`config.mk`:
```
export PLATFORM = ihp-sg13g2
export DESIGN_NAME = router_fifo_flat
export DESIGN_NICKNAME = d
export VERILOG_FILES = /design/src/rtl/router_fifo_pkg.sv /design/src/rtl/router_fifo_if.sv /design/src/rtl/router_fifo.sv /design/src/flat_wrapper.sv
export SDC_FILE = /design/constraint.sdc
export NUM_CORES = 1
export LEC_CHECK = 0
export BUFFER_PORTS_ARGS = -buffer_cell sg13g2_buf_2
export CAP_MARGIN = 20
export CORE_ASPECT_RATIO = 1.25
export CORE_MARGIN = 35
export CORE_UTILIZATION = 39
export CTS_CLUSTER_SIZE = 4
export DETAILED_ROUTE_END_ITERATION = 6
export GPL_TIMING_DRIVEN = 0
export PLACE_DENSITY = 0.68
export SYNTH_ARGS = -nofsm -noshare
export SYNTH_HDL_FRONTEND = slang
export SYNTH_SLANG_ARGS = --single-unit
```
`constraint.sdc`:
```
create_clock -name clock -period 1.8 [get_ports clock]
set_input_delay 0 -clock clock [delete_from_list [all_inputs] [get_ports clock]]
set_output_delay 0 -clock clock [all_outputs]
set_load 0.01 [all_outputs]
```
`src/rtl/router_fifo_pkg.sv`:
```
`default_nettype none
// ============================================================================
// Module      : router_fifo_pkg
// Description : Shared router constants and header-byte field helpers.
// Revision    : 1.0 - initial release
// ============================================================================
package router_fifo_pkg;

   localparam int DATA_WIDTH      = 8;
   localparam int FIFO_DEPTH      = 16;
   localparam int FIFO_ADDR_WIDTH = 4;
   localparam int PKT_CNT_WIDTH   = 6;

   // Header byte layout: payload length in the upper six bits, destination in the lower two.
   typedef struct packed {
      logic [PKT_CNT_WIDTH-1:0] len;
      logic [1:0]               dest;
   } hdr_t;

   function automatic logic [PKT_CNT_WIDTH-1:0] hdr_len(input hdr_t h);
      return h.len;
   endfunction

   function automatic logic [1:0] hdr_dest(input hdr_t h);
      return h.dest;
   endfunction

endpackage
`default_nettype wire

```
`src/rtl/router_fifo_if.sv`:
```
`default_nettype none
// ============================================================================
// Module      : router_fifo_if
// Description : Write/read strobes, data and status between router_sync, the
//               destination port and one output FIFO.
// Revision    : 1.0 - initial release
// ============================================================================
interface router_fifo_if;
   import router_fifo_pkg::*;

   logic                  soft_reset;
   logic                  write_enb;
   logic                  read_enb;
   logic                  lfd_state;
   logic [DATA_WIDTH-1:0] data_in;
   logic                  full;
   logic                  empty;
   logic [DATA_WIDTH-1:0] data_out;

   modport master (
      output soft_reset, write_enb, read_enb, lfd_state, data_in,
      input  full, empty, data_out
   );

   modport slave (
      input  soft_reset, write_enb, read_enb, lfd_state, data_in,
      output full, empty, data_out
   );

endinterface
`default_nettype wire

```
`src/rtl/router_fifo.sv`:
```
`default_nettype none
// ============================================================================
// Module      : router_fifo
// Description : Per-destination output buffer storing header-tagged bytes
//               with registered read data and packet-length tracking.
// Revision    : 1.0 - initial release
// ============================================================================
module router_fifo
   import router_fifo_pkg::*;
#(
   parameter int DEPTH      = FIFO_DEPTH,
   parameter int ADDR_WIDTH = FIFO_ADDR_WIDTH
) (
   input  wire             clock,
   input  wire             resetn,
   router_fifo_if.slave    bus
);

   localparam logic [ADDR_WIDTH:0]    PTR_ONE = {{ADDR_WIDTH{1'b0}}, 1'b1};
   localparam logic [PKT_CNT_WIDTH-1:0] CNT_ONE = {{(PKT_CNT_WIDTH-1){1'b0}}, 1'b1};

   logic [DATA_WIDTH:0]        mem_q [DEPTH];
   logic [ADDR_WIDTH:0]        wr_ptr_q, wr_ptr_d;
   logic [ADDR_WIDTH:0]        rd_ptr_q, rd_ptr_d;
   logic [PKT_CNT_WIDTH-1:0]   pkt_cnt_q, pkt_cnt_d;
   logic [DATA_WIDTH-1:0]      data_out_q, data_out_d;

   logic                       w_full;
   logic                       w_empty;
   logic                       w_wr_accept;
   logic                       w_rd_accept;
   logic [DATA_WIDTH:0]        w_rd_word;

   // Extra wrap bit distinguishes full from empty when the low bits match.
   assign w_empty     = (wr_ptr_q == rd_ptr_q);
   assign w_full      = (wr_ptr_q[ADDR_WIDTH] != rd_ptr_q[ADDR_WIDTH]) &&
                        (wr_ptr_q[ADDR_WIDTH-1:0] == rd_ptr_q[ADDR_WIDTH-1:0]);
   assign w_wr_accept = bus.write_enb && !w_full;
   assign w_rd_accept = bus.read_enb  && !w_empty;
   assign w_rd_word   = mem_q[rd_ptr_q[ADDR_WIDTH-1:0]];

   assign bus.full     = w_full;
   assign bus.empty    = w_empty;
   assign bus.data_out = data_out_q;

   always_comb begin
      wr_ptr_d   = wr_ptr_q;
      rd_ptr_d   = rd_ptr_q;
      pkt_cnt_d  = pkt_cnt_q;
      data_out_d = data_out_q;
      if (w_wr_accept) begin
         wr_ptr_d = wr_ptr_q + PTR_ONE;
      end
      if (w_rd_accept) begin
         rd_ptr_d   = rd_ptr_q + PTR_ONE;
         data_out_d = w_rd_word[DATA_WIDTH-1:0];
         // A header reloads the count with payload length plus the parity byte.
         if (w_rd_word[DATA_WIDTH]) begin
            pkt_cnt_d = hdr_len(hdr_t'(w_rd_word[DATA_WIDTH-1:0])) + CNT_ONE;
         end else if (pkt_cnt_q != '0) begin
            pkt_cnt_d = pkt_cnt_q - CNT_ONE;
         end
      end else if (pkt_cnt_q == '0) begin
         data_out_d = '0;
      end
   end

   always_ff @(posedge clock or negedge resetn) begin
      if (!resetn) begin
         wr_ptr_q   <= '0;
         rd_ptr_q   <= '0;
         pkt_cnt_q  <= '0;
         data_out_q <= '0;
         for (int i = 0; i < DEPTH; i++) begin
            mem_q[i] <= '0;
         end
      end else if (bus.soft_reset) begin
         wr_ptr_q   <= '0;
         rd_ptr_q   <= '0;
         pkt_cnt_q  <= '0;
         data_out_q <= '0;
         for (int i = 0; i < DEPTH; i++) begin
            mem_q[i] <= '0;
         end
      end else begin
         wr_ptr_q   <= wr_ptr_d;
         rd_ptr_q   <= rd_ptr_d;
         pkt_cnt_q  <= pkt_cnt_d;
         data_out_q <= data_out_d;
         if (w_wr_accept) begin
            mem_q[wr_ptr_q[ADDR_WIDTH-1:0]] <= {bus.lfd_state, bus.data_in};
         end
      end
   end

endmodule
`default_nettype wire

```
`src/flat_wrapper.sv`:
```
// flat-port wrapper written by rule: the top's interface ports become plain ports
module router_fifo_flat import router_fifo_pkg::*;
#(
   parameter int DEPTH      = FIFO_DEPTH,
   parameter int ADDR_WIDTH = FIFO_ADDR_WIDTH
)
  (clock, resetn, bus_soft_reset, bus_write_enb, bus_read_enb, bus_lfd_state, bus_data_in, bus_full, bus_empty, bus_data_out);
  router_fifo_if bus_i ();
  input  wire clock;
  input  wire resetn;
  input wire logic [$bits(bus_i.soft_reset)-1:0] bus_soft_reset;
  input wire logic [$bits(bus_i.write_enb)-1:0] bus_write_enb;
  input wire logic [$bits(bus_i.read_enb)-1:0] bus_read_enb;
  input wire logic [$bits(bus_i.lfd_state)-1:0] bus_lfd_state;
  input wire logic [$bits(bus_i.data_in)-1:0] bus_data_in;
  output wire logic [$bits(bus_i.full)-1:0] bus_full;
  output wire logic [$bits(bus_i.empty)-1:0] bus_empty;
  output wire logic [$bits(bus_i.data_out)-1:0] bus_data_out;
  assign bus_i.soft_reset = bus_soft_reset;
  assign bus_i.write_enb = bus_write_enb;
  assign bus_i.read_enb = bus_read_enb;
  assign bus_i.lfd_state = bus_lfd_state;
  assign bus_i.data_in = bus_data_in;
  assign bus_full = bus_i.full;
  assign bus_empty = bus_i.empty;
  assign bus_data_out = bus_i.data_out;
  router_fifo #(.DEPTH(DEPTH), .ADDR_WIDTH(ADDR_WIDTH)) u_core (.clock(clock), .resetn(resetn), .bus(bus_i));
endmodule
```
`ihp-sg13g2_excerpts/config.mk`:
```
# Excerpt of ihp-sg13g2/config.mk
# The design's config.mk overrides what is set with ?=.
export DONT_USE_CELLS += \
sg13g2_lgcp_1 \
sg13g2_sighold \
sg13g2_slgcp_1 \
sg13g2_dfrbp_2
export IO_PLACER_V ?= Metal2
export IO_PLACER_H ?= Metal3
export CORE_MARGIN ?= 17.5
export PLACE_DENSITY ?= 0.65
export MIN_ROUTING_LAYER    ?= Metal2
export MAX_ROUTING_LAYER    ?= Metal5
```
`ihp-sg13g2_excerpts/tech.lef`:
```
# Excerpt of ihp-sg13g2/lef/sg13g2_tech.lef
LAYER Metal1
  TYPE ROUTING ;
  DIRECTION HORIZONTAL ;
  PITCH 0.42 ;
  WIDTH 0.16 ;
END Metal1
LAYER Metal2
  TYPE ROUTING ;
  DIRECTION VERTICAL ;
  PITCH 0.48 ;
  WIDTH 0.20 ;
END Metal2
LAYER Metal3
  TYPE ROUTING ;
  DIRECTION HORIZONTAL ;
  PITCH 0.42 ;
  WIDTH 0.20 ;
END Metal3
LAYER Metal4
  TYPE ROUTING ;
  DIRECTION VERTICAL ;
  PITCH 0.48 ;
  WIDTH 0.20 ;
END Metal4
LAYER Metal5
  TYPE ROUTING ;
  DIRECTION HORIZONTAL ;
  PITCH 0.42 ;
  WIDTH 0.20 ;
END Metal5
# Excerpt of ihp-sg13g2/lef/sg13g2_stdcell.lef
SITE CoreSite
  CLASS CORE ;
  SIZE 0.48 BY 3.78 ;
END CoreSite
```
`ihp-sg13g2_excerpts/setRC.tcl`:
```
# Excerpt of ihp-sg13g2/setRC.tcl
# kohm/um and pF/um, for estimates until the routed wires are extracted.
set_layer_rc -layer Metal2 -resistance 2.53519E-03 -capacitance 1.69121E-04
set_layer_rc -layer Metal3 -resistance 1.54329E-03 -capacitance 1.82832E-04
set_layer_rc -layer Metal4 -resistance 6.31424E-04 -capacitance 1.66454E-04
set_layer_rc -layer Metal5 -resistance 6.84051E-04 -capacitance 8.57431E-05
set_wire_rc -signal -resistance 2.07259E-03 -capacitance 1.73072E-04
set_wire_rc -clock -resistance 2.48603E-03 -capacitance 1.44812E-04
```
`ihp-sg13g2_excerpts/cells.lib`:
```
/* Excerpt of the cell library that the flow read, with its values unchanged. It holds, for a
   selection of cell families, the type with the most instances after synthesis of run 1. Some cells
   of the worst setup path after synthesis of run 1 are included. Some of that path's arcs have
   their delay table, in full. Further tables are examples, with their first few index points only.
   Everything else is left out. */
/* ihp-sg13g2/lib/sg13g2_stdcell_typ_1p20V_25C.lib */
library (sg13g2_stdcell_typ_1p20V_25C) {
  delay_model : table_lookup;
  capacitive_load_unit (1,pf);
  leakage_power_unit : "1pW";
  time_unit : "1ns";
  voltage_unit : "1V";
  nom_temperature : 25;
  nom_voltage : 1.2;
  operating_conditions (sg13g2_stdcell_typ_1p20V_25C) {
    process : 1;
    temperature : 25;
    voltage : 1.2;
  }
  power_lut_template (POWER_7x7ds1) {
    variable_1 : input_transition_time;
    variable_2 : total_output_net_capacitance;
  }
  lu_table_template (TIMING_DELAY_7x7ds1) {
    variable_1 : input_net_transition;
    variable_2 : total_output_net_capacitance;
  }
  power_lut_template (passive_POWER_7x1ds1) {
    variable_1 : input_transition_time;
  }
  cell (sg13g2_a21oi_1) {
    area : 9.072;
    cell_leakage_power : 114.477;
    pin (Y) {
      direction : "output";
      function : "!((A1*A2)+B1)";
      max_capacitance : 0.3;
    }
    pin (A1) {
      direction : "input";
      capacitance : 0.00301392;
    }
    pin (A2) {
      direction : "input";
      capacitance : 0.00304949;
    }
    pin (B1) {
      direction : "input";
      capacitance : 0.00287829;
    }
  }
  cell (sg13g2_buf_1) {
    area : 7.2576;
    cell_leakage_power : 110.317;
    pin (X) {
      direction : "output";
      function : "A";
      max_capacitance : 0.3;
    }
    pin (A) {
      direction : "input";
      capacitance : 0.00226339;
    }
  }
  cell (sg13g2_buf_2) {
    area : 9.072;
    pin (X) {
      direction : "output";
      function : "A";
      max_capacitance : 0.6;
      timing () {
        related_pin : "A";
        timing_sense : positive_unate;
        timing_type : combinational;
        cell_rise (TIMING_DELAY_7x7ds1) {
          index_1 ("0.0186, 0.0966, 0.174, 0.3294, 0.6408, 1.263, 2.5074");
          index_2 ("0.001, 0.0468, 0.078, 0.1296, 0.216, 0.36, 0.6");
          values ( \
            "0.0560683, 0.126202, 0.169967, 0.241918, 0.362315, 0.562233, 0.895548", \
            "0.0935084, 0.164723, 0.20844, 0.280341, 0.400506, 0.601202, 0.934418", \
            "0.117733, 0.190429, 0.234213, 0.306203, 0.42641, 0.626761, 0.960431", \
            "0.152792, 0.229717, 0.272788, 0.344359, 0.46425, 0.664215, 0.997503", \
            "0.200937, 0.287749, 0.330368, 0.401223, 0.520785, 0.719891, 1.05289", \
            "0.26609, 0.368462, 0.411913, 0.48229, 0.601108, 0.800279, 1.13212", \
            "0.354724, 0.48041, 0.528316, 0.600564, 0.719995, 0.917843, 1.24889" \
          );
        }
      }
    }
    pin (A) {
      direction : "input";
      capacitance : 0.00261926;
    }
  }
  cell (sg13g2_dfrbpq_1) {
    area : 48.9888;
    cell_leakage_power : 510.516;
    pin (Q) {
      direction : "output";
      function : "IQ";
      max_capacitance : 0.3;
      timing () {
        related_pin : "CLK";
        timing_sense : non_unate;
        timing_type : rising_edge;
        cell_rise (TIMING_DELAY_7x7ds1) {
          index_1 ("0.0186, 0.0966, 0.174, 0.3294, 0.6408, 1.263, 2.5074");
          index_2 ("0.001, 0.0234, 0.039, 0.0648, 0.108, 0.18, 0.3");
          values ( \
            "0.156312, 0.221556, 0.264872, 0.336742, 0.456284, 0.655461, 0.98727", \
            "0.193883, 0.259702, 0.303134, 0.374646, 0.494267, 0.693571, 1.02603", \
            "0.219552, 0.28525, 0.328671, 0.400172, 0.519756, 0.718981, 1.05283", \
            "0.258003, 0.323679, 0.367198, 0.438686, 0.558207, 0.75734, 1.0894", \
            "0.313349, 0.378983, 0.422406, 0.494019, 0.613563, 0.812697, 1.14462", \
            "0.389671, 0.455303, 0.498808, 0.570266, 0.689911, 0.889149, 1.22102", \
            "0.492522, 0.55849, 0.601935, 0.673454, 0.793027, 0.992345, 1.32417" \
          );
        }
      }
    }
    pin (CLK) {
      direction : "input";
      capacitance : 0.00276968;
      internal_power () {
        rise_power (passive_POWER_7x1ds1) {
          index_1 ("0.0186, 0.0966, 0.174");
          values ( \
            "0.0110468, 0.0106605, 0.0106869" \
          );
        }
      }
    }
    pin (D) {
      direction : "input";
      capacitance : 0.00141962;
    }
    pin (RESET_B) {
      direction : "input";
      capacitance : 0.00508666;
    }
    ff (IQ,IQN) {
      clear : "RESET_B'";
      clocked_on : "CLK";
      next_state : "D";
    }
  }
  cell (sg13g2_nand2_1) {
    area : 7.2576;
    cell_leakage_power : 81.2456;
    pin (Y) {
      direction : "output";
      function : "!(A*B)";
      max_capacitance : 0.3;
      internal_power () {
        related_pin : "B";
        rise_power (POWER_7x7ds1) {
          index_1 ("0.0186, 0.0966, 0.174");
          index_2 ("0.001, 0.0234");
          values ( \
            "0.00191815, 0.00206323", \
            "0.00176814, 0.00192937", \
            "0.00188254, 0.00186873" \
          );
        }
      }
    }
    pin (A) {
      direction : "input";
      capacitance : 0.00288593;
    }
    pin (B) {
      direction : "input";
      capacitance : 0.00297812;
    }
  }
}
```
## Cells and area after synthesis of run 1, for the excerpt's cell types

Instances and area:

| library cell | number | area (µm²) |
|---|---|---|
| nand2_1 | 295 | 2,141.0 |
| dfrbpq_1 | 168 | 8,230.1 |
| a21oi_1 | 154 | 1,397.1 |
| buf_1 | 46 | 333.8 |
| buf_2 | 14 | 127.0 |
| other types (31) | 255 | 3,778.8 |
| all cells | 932 | 16,007.9 |

## Worst setup path after synthesis of run 1, arc by arc

Ideal clock, no wire load.

- Path type: register to register
- Clock arrival at the launching flip-flop: 0.0000 ns

Arc by arc:

| library cell | pins | transitions | input slew (ns) | fanout | output load (pF) | cell delay (ns) |
|---|---|---|---|---|---|---|
| dfrbpq_1 | CLK to Q | rise to rise | 0.0000 | 1 | 0.0173 | 0.1948 |
| buf_16 | A to X | rise to rise | 0.0798 | 8 | 0.0558 | 0.0965 |
| buf_16 | A to X | rise to rise | 0.0304 | 10 | 0.0920 | 0.0797 |
| buf_16 | A to X | rise to rise | 0.0370 | 10 | 0.0730 | 0.0792 |
| buf_4 | A to X | rise to rise | 0.0327 | 10 | 0.0781 | 0.1415 |
| buf_2 | A to X | rise to rise | 0.0924 | 10 | 0.0736 | 0.2002 |
| mux4_1 | S0 to X | rise to fall | 0.1584 | 1 | 0.0028 | 0.2611 |
| mux4_1 | A3 to X | fall to fall | 0.0394 | 1 | 0.0029 | 0.1866 |
| a22oi_1 | B1 to Y | fall to rise | 0.0382 | 1 | 0.0029 | 0.0762 |
| inv_1 | A to Y | rise to fall | 0.0676 | 1 | 0.0014 | 0.0336 |

- Data arrival time: 1.3495 ns
- Required time: 1.6820 ns
- Setup slack: 0.3324 ns

==> metrics.md, run 1 <==
| Metric | Value |
|---|---|
| Die X | `251 µm` |
| Reg2reg start | `u_core.rd_ptr_q[0]$_DFFE_PN0P_` |
| Metal3 WL | `17400 µm` |
| Reg-to-Reg End | `u_core.pkt_cnt_q[5]$_DFFE_PN0P_` |
| Worst Setup Start Kind | `flip-flop` |
| Area share of the largest cell type after synthesis | `51.4%` |
| Die Ht | `297 µm` |
| Worst path required time | `2040 ps` |
| Global-route usage over all layers | `7.22%` |
| CTS H-tree lvls | `5` |
| Setup_tns | `0 ps` |
| Top Metal Used | `Metal5` |
| Layout fillers | `2333` |
| Clock Power Share | `37.2%` |
| WHS Path Cells | `6` |
| Antenna violations before repair | `0` |
| Slew Viols, Final | `0` |
| Reg2Reg Depth | `14` |
| Total wire length | `41300 µm` |
| Syn Nets | `946` |
| Fin util | `47.6%` |
| Slew @ Worst Pin | `322 ps` |
| Yosys warns | `1` |
| Status | `finished, violations left` |
| Critical-path cell list | `buf_16, buf_16, buf_16, buf_16, buf_16, buf_2, mux4_1, nand2_2, a21oi_2, a221oi_1, buf_2, nand3b_1, xor2_1, o21ai_1` |
| Wire length on Metal4 | `3420 µm` |
| Comb pwr share | `13.8%` |
| Commonest non-fill, non-tap cell in the layout | `nand2_1` |
| GRT overflow | `0` |
| Skew-Pair Late Insertion Delay | `370 ps` |
| Max-fanout violation count | `1` |
| Drt pass-1 iters | `4` |
| Vias after detailed routing | `7981` |
| DPL Wire Length | `31000 µm` |
| Period utilization | `97.5%` |
| Top cells by area, synth | `dfrbpq_1 (51%), nand2_1 (13%), a21oi_1 (8.7%), mux4_1 (8.1%), buf_1 (2.1%)` |
| Most frequent cells in the layout | `nand2_1 (290), dfrbpq_1 (167), a21oi_1 (152), buf_1 (147), buf_8 (45)` |
| Metal2 wire length | `20400 µm` |
| Routed wire per std cell | `36.1 µm` |
| N_diodes | `0` |
| Power Dens Cells | `547 mW/mm²` |
| I/O pins | `24` |
| Worst Hold End | `u_core.wr_ptr_q[0]$_DFFE_PN0P_` |
| Final Hold Viols | `0` |
| Port-buffer cells | `13` |
| Worst rel slew slack | `87.2%` |
| GPL Wtd Cong | `0.496` |
| Area Overhead vs Synth | `19.9%` |
| Critical-path maximum fanout | `7` |
| Mapped Area | `0.0160 mm²` |
| Register share of total power | `49.0%` |
| Initial drt markers | `732` |
| CTS root buf | `buf_8` |
| Maximum vdd ir drop | `12300 µV` |
| Type of the tightest min-delay check | `input port to flip-flop` |
| Slowest CP cell | `mux4_1` |
| CP endpoint kind | `flip-flop` |
| Buf/Inv on CP | `7` |
| DR vias/cell | `6.97` |
| Cell count after synthesis | `932` |
| Core outline area | `0.0404 mm²` |
| Largest net degree at the start of global routing | `17` |
| Synth cell types | `36` |
| Clk_skew | `5.37 ps` |
| Setup violators final | `0` |
| Vias in the first global route | `7659` |
| Beginning of the worst hold path | `bus_write_enb` |
| Setup CP Type | `flip-flop to flip-flop` |
| CTS tree | `done` |
| CTS Buf Count | `49` |
| Dominant cell type by area after synthesis | `dfrbpq_1` |
| Antenna viol nets, final | `0` |
| P_leak | `1440 nW` |
| Crit-path most repeated cell | `buf_16` |
| Crit path max-delay family | `buffers and inverters` |
| # DRC | `0` |
| Post-Layout Cell Count | `1145` |
| Final net count | `1153` |
| Switching Share | `18.4%` |
| Failing checks | `fanout limit` |
| Initial Utilization | `39.7%` |
| Design internal power | `8.56 mW` |
| Well tap count | `0` |
| Max Freq | `570 MHz` |
| Worst path max stage delay | `280 ps` |
| Clk sinks | `168` |
| # rows | `59` |
| Crit path time final | `1750 ps` |
| Global-route wire length before repair | `59600 µm` |
| Dpl cells | `1051` |
| Syn_area_per_cell | `17.2 µm²` |
| Switching power | `1.93 mW` |
| Worst EP arrival | `1990 ps` |
| Share of cells above drive strength 1 | `14.2%` |
| Reg clk slew, reported paths | `30 ps` |
| Max Cap Viol | `0` |
| Post-synthesis sequential area ratio | `51.4%` |
| Yosys reg bits | `168` |
| RSZ-0062 raised after global routing | `yes` |
| Die ar. | `0.0745 mm²` |
| FF-to-FF setup slack | `50 ps` |
| CTS Buffer Depth | `3` |
[power by group through the flow]
stage / registers [mW] / clock network [mW] / logic (mW)
after floorplan: 5.19 / 0 / 0.817
after CTS: 5.15 / 3.90 / 1.34
final: 5.15 / 3.90 / 1.44
after global placement: 5.21 / 0 / 1.10
after global routing: 5.15 / 4.07 / 1.51
after detailed placement: 5.19 / 0 / 1.21
[cell usage after synthesis, drive strengths merged]
cell type,n
and4,1
or2,5
a221oi,5
and2,8
a22oi,15
xnor2,8
buf,87
inv,18
nor2b,12
nor3,5
nor4,4
a21oi,156
nand4,1
nand3b,3
xor2,9
nand2b,15
or3,3
a21o,4
dfrbpq,168
nand2,301
nand3,19
o21ai,20
mux4,34
mux2,4
nor2,27
[area by class of cell]
| type | count | area [µm²] | area share (%) |
|---|---|---|---|
| Clock inverter | 8 | 43.5 | 0.227 |
| Inverter | 18 | 103 | 0.539 |
| Timing Repair Buffer | 156 | 1550 | 8.07 |
| Multi-Input combinational cell | 659 | 6730 | 35.1 |
| Buffer | 87 | 1030 | 5.35 |
| Sequential cell | 168 | 8230 | 42.9 |
| Clock buffer | 49 | 1500 | 7.84 |
[worst register-to-register path, delay by kind of cell, from the launching register on]
kind,cells,stage delay (ps)
AO/OA/AOI/OAI,3,220
XOR/XNOR,1,130
buffers and inverters,7,560
flip-flops,1,190
multiplexers,1,280
AND/OR/NAND/NOR,2,220
[metrics by stage]
stage / total power, mW / hold slack [ps] / instance area, µm² / setup WS [ps]
final: 10.5 / 27.0 / 19200 / 45.2
after global routing: 10.7 / 32.9 / 19200 / -49.1
after CTS: 10.4 / 17.9 / 18900 / 19.4
after detailed placement: 6.40 / 247 / 16900 / -1670
after global placement: 6.30 / 254 / 16100 / -548
after floorplan: 6.00 / 97.0 / 16000 / 332
[layer usage]
metal,vias up,GRT usage (%)
Metal3,350,10.9
Metal5,-,0
Metal4,10,0.557
Metal2,3901,18.2
Metal1,3720,-
[logic make-up (layout without fill, tap and decap cells)]
group	after synthesis	in the layout	share of synthesized area, %
AOI/OAI and AO/OA	200	200	11.8
muxes	38	38	8.55
DFF	168	168	51.4
xor gates and xnor gates	17	17	1.54
buffers and inverters	105	318	6.72
and+or+nand+nor	404	404	19.9
[state kept, by name (all words and copies together) (netlist names)]
register / count
u_core.pkt_cnt_q: 6
u_core.bus.data_out: 8
u_core.mem_q: 144
u_core.rd_ptr_q: 5
u_core.wr_ptr_q: 5
[what timing repair did]
| item | CTS | global route |
|---|---|---|
| pin swaps | 9 | 18 |
| hold endpoints to repair | 55 | 0 |
| hold buffers | 11 | 0 |
| setup buffers | 3 | 23 |
| setup endpoints to repair | 20 | 85 |
| gates resized for setup | 34 | 28 |
[worst max-delay path by stage]
stage,startpoint,endpoint,slack [ps],cells after the start
floorplan,u_core.rd_ptr_q[0]$_DFFE_PN0P_,u_core.bus.data_out[0]$_DFFE_PN0P_,330,9
global placement,resetn,u_core.mem_q[91]$_DFFE_PN0P_,-550,1
detailed placement,u_core.rd_ptr_q[0]$_DFFE_PN0P_,u_core.bus.data_out[0]$_DFFE_PN0P_,-1670,13
CTS,u_core.rd_ptr_q[0]$_DFFE_PN0P_,u_core.pkt_cnt_q[2]$_DFFE_PN0P_,20,13
global route,u_core.rd_ptr_q[0]$_DFFE_PN0P_,u_core.pkt_cnt_q[2]$_DFFE_PN0P_,-50,13
finish,u_core.rd_ptr_q[0]$_DFFE_PN0P_,u_core.pkt_cnt_q[5]$_DFFE_PN0P_,50,14
Note: power is estimated with default switching activity, not from simulation.
==> run 2, diff against run 1 <==
--- a/config.mk
+++ b/config.mk
@@ -14,6 +14,7 @@
 export DETAILED_ROUTE_END_ITERATION = 6
 export GPL_TIMING_DRIVEN = 0
 export PLACE_DENSITY = 0.68
+export RECOVER_POWER = 50
 export SYNTH_ARGS = -nofsm -noshare
 export SYNTH_HDL_FRONTEND = slang
 export SYNTH_SLANG_ARGS = --single-unit
==> metrics.md, run 2 (synthesis results as in run 1) <==
| Metric | Value |
|---|---|
| FF-to-FF setup slack | `50 ps (about the same)` |
| Worst EP arrival | `1990 ps (about the same)` |
| Drt pass-1 iters | `4 (unchanged)` |
| CTS H-tree lvls | `5 (unchanged)` |
| Antenna violations before repair | `0 (unchanged)` |
| Die X | `251 µm (unchanged)` |
| Die Ht | `297 µm (unchanged)` |
| Grt Metal3 use | `10.9% (unchanged)` |
| Status | `finished, violations left` |
| GRT busiest layer | `Metal2` |
| Area Overhead vs Synth | `19.8% (about the same)` |
| DPL Wire Length | `31000 µm (unchanged)` |
| Slowest CP cell | `mux4_1` |
| GPL Wtd Cong | `0.496 (unchanged)` |
| P_leak | `1440 nW (about the same)` |
| Share of cells above drive strength 1 | `13.5% (-0.70 points)` |
| Global-route usage over all layers | `7.22% (unchanged)` |
| Slew Viols, Final | `0 (unchanged)` |
| Final Hold Viols | `0 (unchanged)` |
| Routed wire per std cell | `36.0 µm (-0.26%)` |
| DR vias/cell | `6.98 (+0.16%)` |
| Period utilization | `97.4% (about the same)` |
| Reg2reg start | `u_core.rd_ptr_q[0]$_DFFE_PN0P_` |
| CTS tree | `done` |
| Type of the tightest min-delay check | `input port to flip-flop` |
| CTS Buffer Depth | `3 (unchanged)` |
| Fin util | `47.5% (about the same)` |
| Reg-to-Reg End | `u_core.pkt_cnt_q[5]$_DFFE_PN0P_` |
| Max-fanout violation count | `1 (unchanged)` |
| CTS root buf | `buf_8` |
| Reg2Reg Depth | `14 (unchanged)` |
| Most frequent cells in the layout | `nand2_1 (290), dfrbpq_1 (167), buf_1 (155), a21oi_1 (152), buf_8 (45)` |
| Vias in the first global route | `7659 (unchanged)` |
| Setup violators final | `0 (unchanged)` |
| # rows | `59 (unchanged)` |
| RSZ-0062 raised after global routing | `yes` |
| I/O pins | `24 (unchanged)` |
| Worst Setup Start Kind | `flip-flop` |
| Setup_tns | `0 ps (unchanged)` |
| Critical-path cell list | `buf_16, buf_16, buf_16, buf_16, buf_16, buf_2, mux4_1, nand2_2, a21oi_2, a221oi_1, buf_2, nand3b_1, xor2_1, o21ai_1` |
| Initial Utilization | `39.7% (unchanged)` |
| Largest net degree at the start of global routing | `17 (unchanged)` |
| Max Cap Viol | `0 (unchanged)` |
| Initial drt markers | `676 (-7.7%)` |
| Clk sinks | `168 (unchanged)` |
| Worst path max stage delay | `270 ps (about the same)` |
| Port-buffer cells | `13 (unchanged)` |
| Die ar. | `0.0745 mm² (unchanged)` |
| Clk_skew | `5.34 ps (-0.0238 ps)` |
| Crit-path most repeated cell | `buf_16` |
| Max Freq | `570 MHz (about the same)` |
| Commonest non-fill, non-tap cell in the layout | `nand2_1` |
| Vias after detailed routing | `7994 (+0.16%)` |
| Total power | `10.5 mW (about the same)` |
| Metal4 Usage GRT | `0.557% (unchanged)` |
| GRT overflow | `0 (unchanged)` |
| Failing checks | `fanout limit` |
| Power Dens Cells | `547 mW/mm² (about the same)` |
| Setup CP Type | `flip-flop to flip-flop` |
| Critical-path maximum fanout | `7 (unchanged)` |
| Crit path time final | `1750 ps (-1.62 ps)` |
| Worst path required time | `2040 ps (about the same)` |
| # DRC | `0 (unchanged)` |
| CP endpoint kind | `flip-flop` |
| Worst rel slew slack | `87.3% (+0.095 points)` |
| Antenna viol nets, final | `0 (unchanged)` |
| N_diodes | `0 (unchanged)` |
| Well tap count | `0 (unchanged)` |
| Core outline area | `0.0404 mm² (unchanged)` |
| Maximum vdd ir drop | `12400 µV (+0.63%)` |
| Metal2 Use GR | `18.2% (unchanged)` |
| CP startpoint | `u_core.rd_ptr_q[0]$_DFFE_PN0P_` |
| Skew-Pair Late Insertion Delay | `370 ps (about the same)` |
| Crit path to | `u_core.pkt_cnt_q[5]$_DFFE_PN0P_` |
| Largest Register | `u_core.mem_q` |
| CTS Buf Count | `49 (unchanged)` |
| Max FFs per register | `144 (unchanged)` |
| Total wire length | `41200 µm (-0.26%)` |
| Slew @ Worst Pin | `319 ps (-2.39 ps)` |
| Final net count | `1153 (unchanged)` |
| Global-route wire length before repair | `59600 µm (unchanged)` |
| Reg clk slew, reported paths | `30 ps (about the same)` |
## run 2: cell types whose count changed in the layout (fill, tap and decap cells not counted)
cell	before	now
buf_1	147	155
buf_2	42	34
## run 2: how the worst min path moves through the flow
stage / startpoint / to / slack [ps] / cells after the start
5_1_grt: bus_write_enb / u_core.wr_ptr_q[0]$_DFFE_PN0P_ / 30 / 6
6_report: bus_write_enb / u_core.wr_ptr_q[0]$_DFFE_PN0P_ / 30 / 6
3_3_place_gp: u_core.bus.data_out[7]$_DFFE_PN0P_ / bus_data_out[7] / 250 / 1
3_5_place_dp: bus_soft_reset / u_core.pkt_cnt_q[3]$_DFFE_PN0P_ / 250 / 3
4_1_cts: bus_write_enb / u_core.wr_ptr_q[0]$_DFFE_PN0P_ / 20 / 6
2_1_floorplan: resetn / u_core.bus.data_out[0]$_DFFE_PN0P_ / 100 / 0
## run 2: metrics by stage
stage / instances / hold WS [ps] / setup WS [ps] / instance area [µm²]
final: 1145 / 27.8 / 46.9 / 19200
after global routing: 1145 / 32.9 / -49.1 / 19200
after CTS: 1122 / 17.9 / 19.4 / 18900
after detailed placement: 1051 / 247 / -1670 / 16900
after global placement: 945 / 254 / -548 / 16100
after floorplan: 932 / 97.0 / 332 / 16000
## run 2: repair_timing
action,CTS,global route
hold buffers,11,0
gates resized for setup,34,28
pin swaps,9,18
hold endpoints to repair,55,0
endpoints found under the setup margin,20,85
setup buffers,3,23
## run 2: worst max-delay path: cells and delay by family, from the launching register on
| family | cells | cell delay, ps |
|---|---|---|
| DFF | 1 | 190 |
| xor gates and xnor gates | 1 | 130 |
| muxes | 1 | 270 |
| and+or+nand+nor | 2 | 220 |
| buffers and inverters | 7 | 550 |
| AOI/OAI and AO/OA | 3 | 220 |
## run 2: area by class of cell
cell class / instances / area, µm²
fillers: 2337 / 21200
flip-flops and latches: 168 / 8230
multi-input cells: 659 / 6730
repair buffers: 156 / 1530
clock buffers: 49 / 1500
plain buffers: 87 / 1030
inverters: 18 / 103
clock inverters: 8 / 43.5
## run 2: power by group
group | internal, mW | total, mW | switching [mW]
logic | 0.790 | 1.44 | 0.650
registers | 5.13 | 5.15 | 0.0206
clock network | 2.65 | 3.90 | 1.25
## run 2: routing by layer
metal	routed length (µm)	up-vias
Metal3	17400	360
Metal4	3510	8
Metal1	-	3723
Metal2	20200	3903
Metal5	56	-
==> run 3, diff against run 2 <==
--- a/config.mk
+++ b/config.mk
@@ -7,13 +7,16 @@
 export LEC_CHECK = 0
 export BUFFER_PORTS_ARGS = -buffer_cell sg13g2_buf_2
 export CAP_MARGIN = 20
+export CELL_PAD_IN_SITES_DETAIL_PLACEMENT = 0
+export CELL_PAD_IN_SITES_GLOBAL_PLACEMENT = 1
 export CORE_ASPECT_RATIO = 1.25
 export CORE_MARGIN = 35
 export CORE_UTILIZATION = 39
+export CTS_BUF_LIST = sg13g2_buf_4
 export CTS_CLUSTER_SIZE = 4
 export DETAILED_ROUTE_END_ITERATION = 6
 export GPL_TIMING_DRIVEN = 0
-export PLACE_DENSITY = 0.68
+export PLACE_DENSITY = 0.77
 export RECOVER_POWER = 50
 export SYNTH_ARGS = -nofsm -noshare
 export SYNTH_HDL_FRONTEND = slang
==> metrics.md, run 3 (synthesis results as in run 1) <==
| Metric | Value |
|---|---|
| Status | `finished, violations left` |
| Failing checks | `fanout limit` |
| Worst path required time | `2070 ps (+30 ps)` |
| Core outline area | `0.0404 mm² (unchanged)` |
| Max-fanout violation count | `1 (unchanged)` |
| Total wire length | `41600 µm (+1.1%)` |
| Most frequent cells in the layout | `nand2_1 (293), dfrbpq_1 (166), buf_1 (155), a21oi_1 (154), buf_4 (79)` |
| Worst rel slew slack | `87.9% (+0.60 points)` |
| Setup CP Type | `flip-flop to flip-flop` |
| Post-Place Setup Slack | `-1710 ps (-43.4 ps)` |
| Global-route usage over all layers | `7.31% (+0.087 points)` |
| Routed wire per std cell | `36.0 µm (about the same)` |
| Global-route wire length before repair | `60100 µm (+0.79%)` |
| Port-buffer cells | `13 (unchanged)` |
| Initial Utilization | `39.7% (unchanged)` |
| Slew @ Worst Pin | `304 ps (-15.1 ps)` |
| CTS H-tree lvls | `5 (unchanged)` |
| Slew Viols, Final | `0 (unchanged)` |
| Crit path time final | `1710 ps (-40.0 ps)` |
| P_leak | `1430 nW (-0.38%)` |
| # rows | `59 (unchanged)` |
| Antenna viol nets, final | `0 (unchanged)` |
| Final worst slack | `86.8 ps (+40.0 ps)` |
| Commonest non-fill, non-tap cell in the layout | `nand2_1` |
| Die ar. | `0.0745 mm² (unchanged)` |
| Area Overhead vs Synth | `17.1%` |
| CTS Buffer Depth | `3 (unchanged)` |
| DR vias/cell | `6.85 (-1.8%)` |
| N_diodes | `0 (unchanged)` |
| Critical-path maximum fanout | `8 (+1)` |
| Setup_tns | `0 ps (unchanged)` |
| GPL Wtd Cong | `0.496 (about the same)` |
| Reg2reg start | `u_core.wr_ptr_q[2]$_DFFE_PN0P_` |
| GRT overflow | `0 (unchanged)` |
| FF-to-FF setup slack | `90 ps (+40 ps)` |
| Final net count | `1166 (+1.1%)` |
| Vias in the first global route | `7642 (-0.22%)` |
| Placed Area | `0.0169 mm² (about the same)` |
| Clk sinks | `168 (unchanged)` |
| Die Ht | `297 µm (unchanged)` |
| Worst EP arrival | `1980 ps (about the same)` |
| Largest net degree at the start of global routing | `17 (unchanged)` |
| CTS root buf | `buf_4` |
| Reg-to-Reg End | `u_core.mem_q[69]$_DFFE_PN0P_` |
| Skew-Pair Late Insertion Delay | `400 ps (+30 ps)` |
| Max Freq | `584 MHz (+2.3%)` |
| Layout fillers | `2422 (+3.6%)` |
| Share of cells above drive strength 1 | `14.1% (+0.54 points)` |
| Reg2Reg Depth | `13 (-1)` |
| Vias after detailed routing | `7936 (-0.73%)` |
| CP endpoint kind | `flip-flop` |
| Hold_ws | `102 ps (+74.3 ps)` |
| Fin util | `46.4% (-1.1 points)` |
| Post-route cell area | `0.0187 mm² (-2.3%)` |
| Initial drt markers | `557 (-18%)` |
| CTS Buf Count | `49 (unchanged)` |
| Type of the tightest min-delay check | `input port to asynchronous set/reset pin` |
| Drt pass-1 iters | `7 (+3)` |
| Max FFs per register | `144 (unchanged)` |
| # DRC | `0 (unchanged)` |
| Well tap count | `0 (unchanged)` |
| Clk_skew | `13.8 ps (+8.50 ps)` |
| Largest Register | `u_core.mem_q` |
| Maximum vdd ir drop | `5030 µV (-59%)` |
| I/O pins | `24 (unchanged)` |
| Worst Setup Start Kind | `flip-flop` |
| DPL Wire Length | `31300 µm (+1.1%)` |
| CTS tree | `done` |
| Final Hold Viols | `0 (unchanged)` |
| Die X | `251 µm (unchanged)` |
| RSZ-0062 raised after global routing | `yes` |
| Antenna violations before repair | `0 (unchanged)` |
| Reg clk slew, reported paths | `50 ps (+20 ps)` |
| Power Dens Cells | `458 mW/mm² (-16%)` |
| Max Cap Viol | `0 (unchanged)` |
| Setup violators final | `0 (unchanged)` |
| Period utilization | `95.2% (-2.2 points)` |
run 3: cell count changes in the layout (fill, tap and decap cells not counted), sizes merged:
cell	previous run	this run
dlygate4sd3	11	12
buf	281	293
run 3: layout make-up:
| class | count | area (µm²) | area share [%] |
|---|---|---|---|
| sequential | 168 | 8230 | 43.9 |
| multi-input combinational | 659 | 6710 | 35.8 |
| timing repair buffer | 170 | 1860 | 9.93 |
| buffer | 86 | 1080 | 5.74 |
| clock buffer | 49 | 711 | 3.80 |
| inverter | 18 | 103 | 0.552 |
| clock inverter | 8 | 43.5 | 0.232 |
run 3: worst max-delay path, stage by stage (launching register included):
cell      delay, ps
dfrbpq_1        180
buf_4           100
buf_8            80
xor2_1          130
nor4_2           70
a21o_1          150
buf_8           100
nor3_2          120
buf_8           110
and2_1          100
buf_4           100
buf_1           170
nand2_1         100
a21oi_1          80
run 3: worst max-delay path by stage:
stage                     cells after the start                           start  slack [ps]                                 end
after global placement                        1                          resetn        -620        u_core.mem_q[20]$_DFFE_PN0P_
after detailed placement                     13  u_core.rd_ptr_q[0]$_DFFE_PN0P_       -1710  u_core.bus.data_out[1]$_DFFE_PN0P_
after global routing                         13  u_core.rd_ptr_q[0]$_DFFE_PN0P_         -30     u_core.pkt_cnt_q[4]$_DFFE_PN0P_
final                                        13  u_core.wr_ptr_q[2]$_DFFE_PN0P_          90        u_core.mem_q[69]$_DFFE_PN0P_
after CTS                                    13  u_core.wr_ptr_q[2]$_DFFE_PN0P_           4       u_core.mem_q[117]$_DFFE_PN0P_
after floorplan                               9  u_core.rd_ptr_q[0]$_DFFE_PN0P_         330  u_core.bus.data_out[0]$_DFFE_PN0P_
run 3: routing by layer:
layer | GRT usage (%) | share of wire, % | up-vias | routed length (µm)
Metal5 | 0 | 0.12 | - | 50
Metal4 | 0.295 | 7.9 | 9 | 3300
Metal3 | 10.9 | 41 | 334 | 17200
Metal2 | 18.8 | 51 | 3839 | 21000
Metal1 | - | - | 3754 | -
run 3: what timing repair did:
action | 4_1_cts | 5_1_grt
hold buffers | 12 | 0
pin swaps | 5 | 11
endpoints found under the hold margin | 57 | 0
setup buffers | 12 | 30
resized for setup | 53 | 40
setup endpoints to repair | 148 | 144
gates cloned | 0 | 0
run 3: report_power, final:
part,internal (mW),switching [mW]
combinational,0.829,0.650
sequential,5.10,0.0238
clock,1.01,0.959
total,6.94,1.63
run 3: metrics by stage:
step                power, mW  instances
floorplan                6.00        932
global placement         6.33        945
detailed placement       6.40       1049
CTS                      8.49       1129
global route             8.79       1158
finish                   8.58       1158
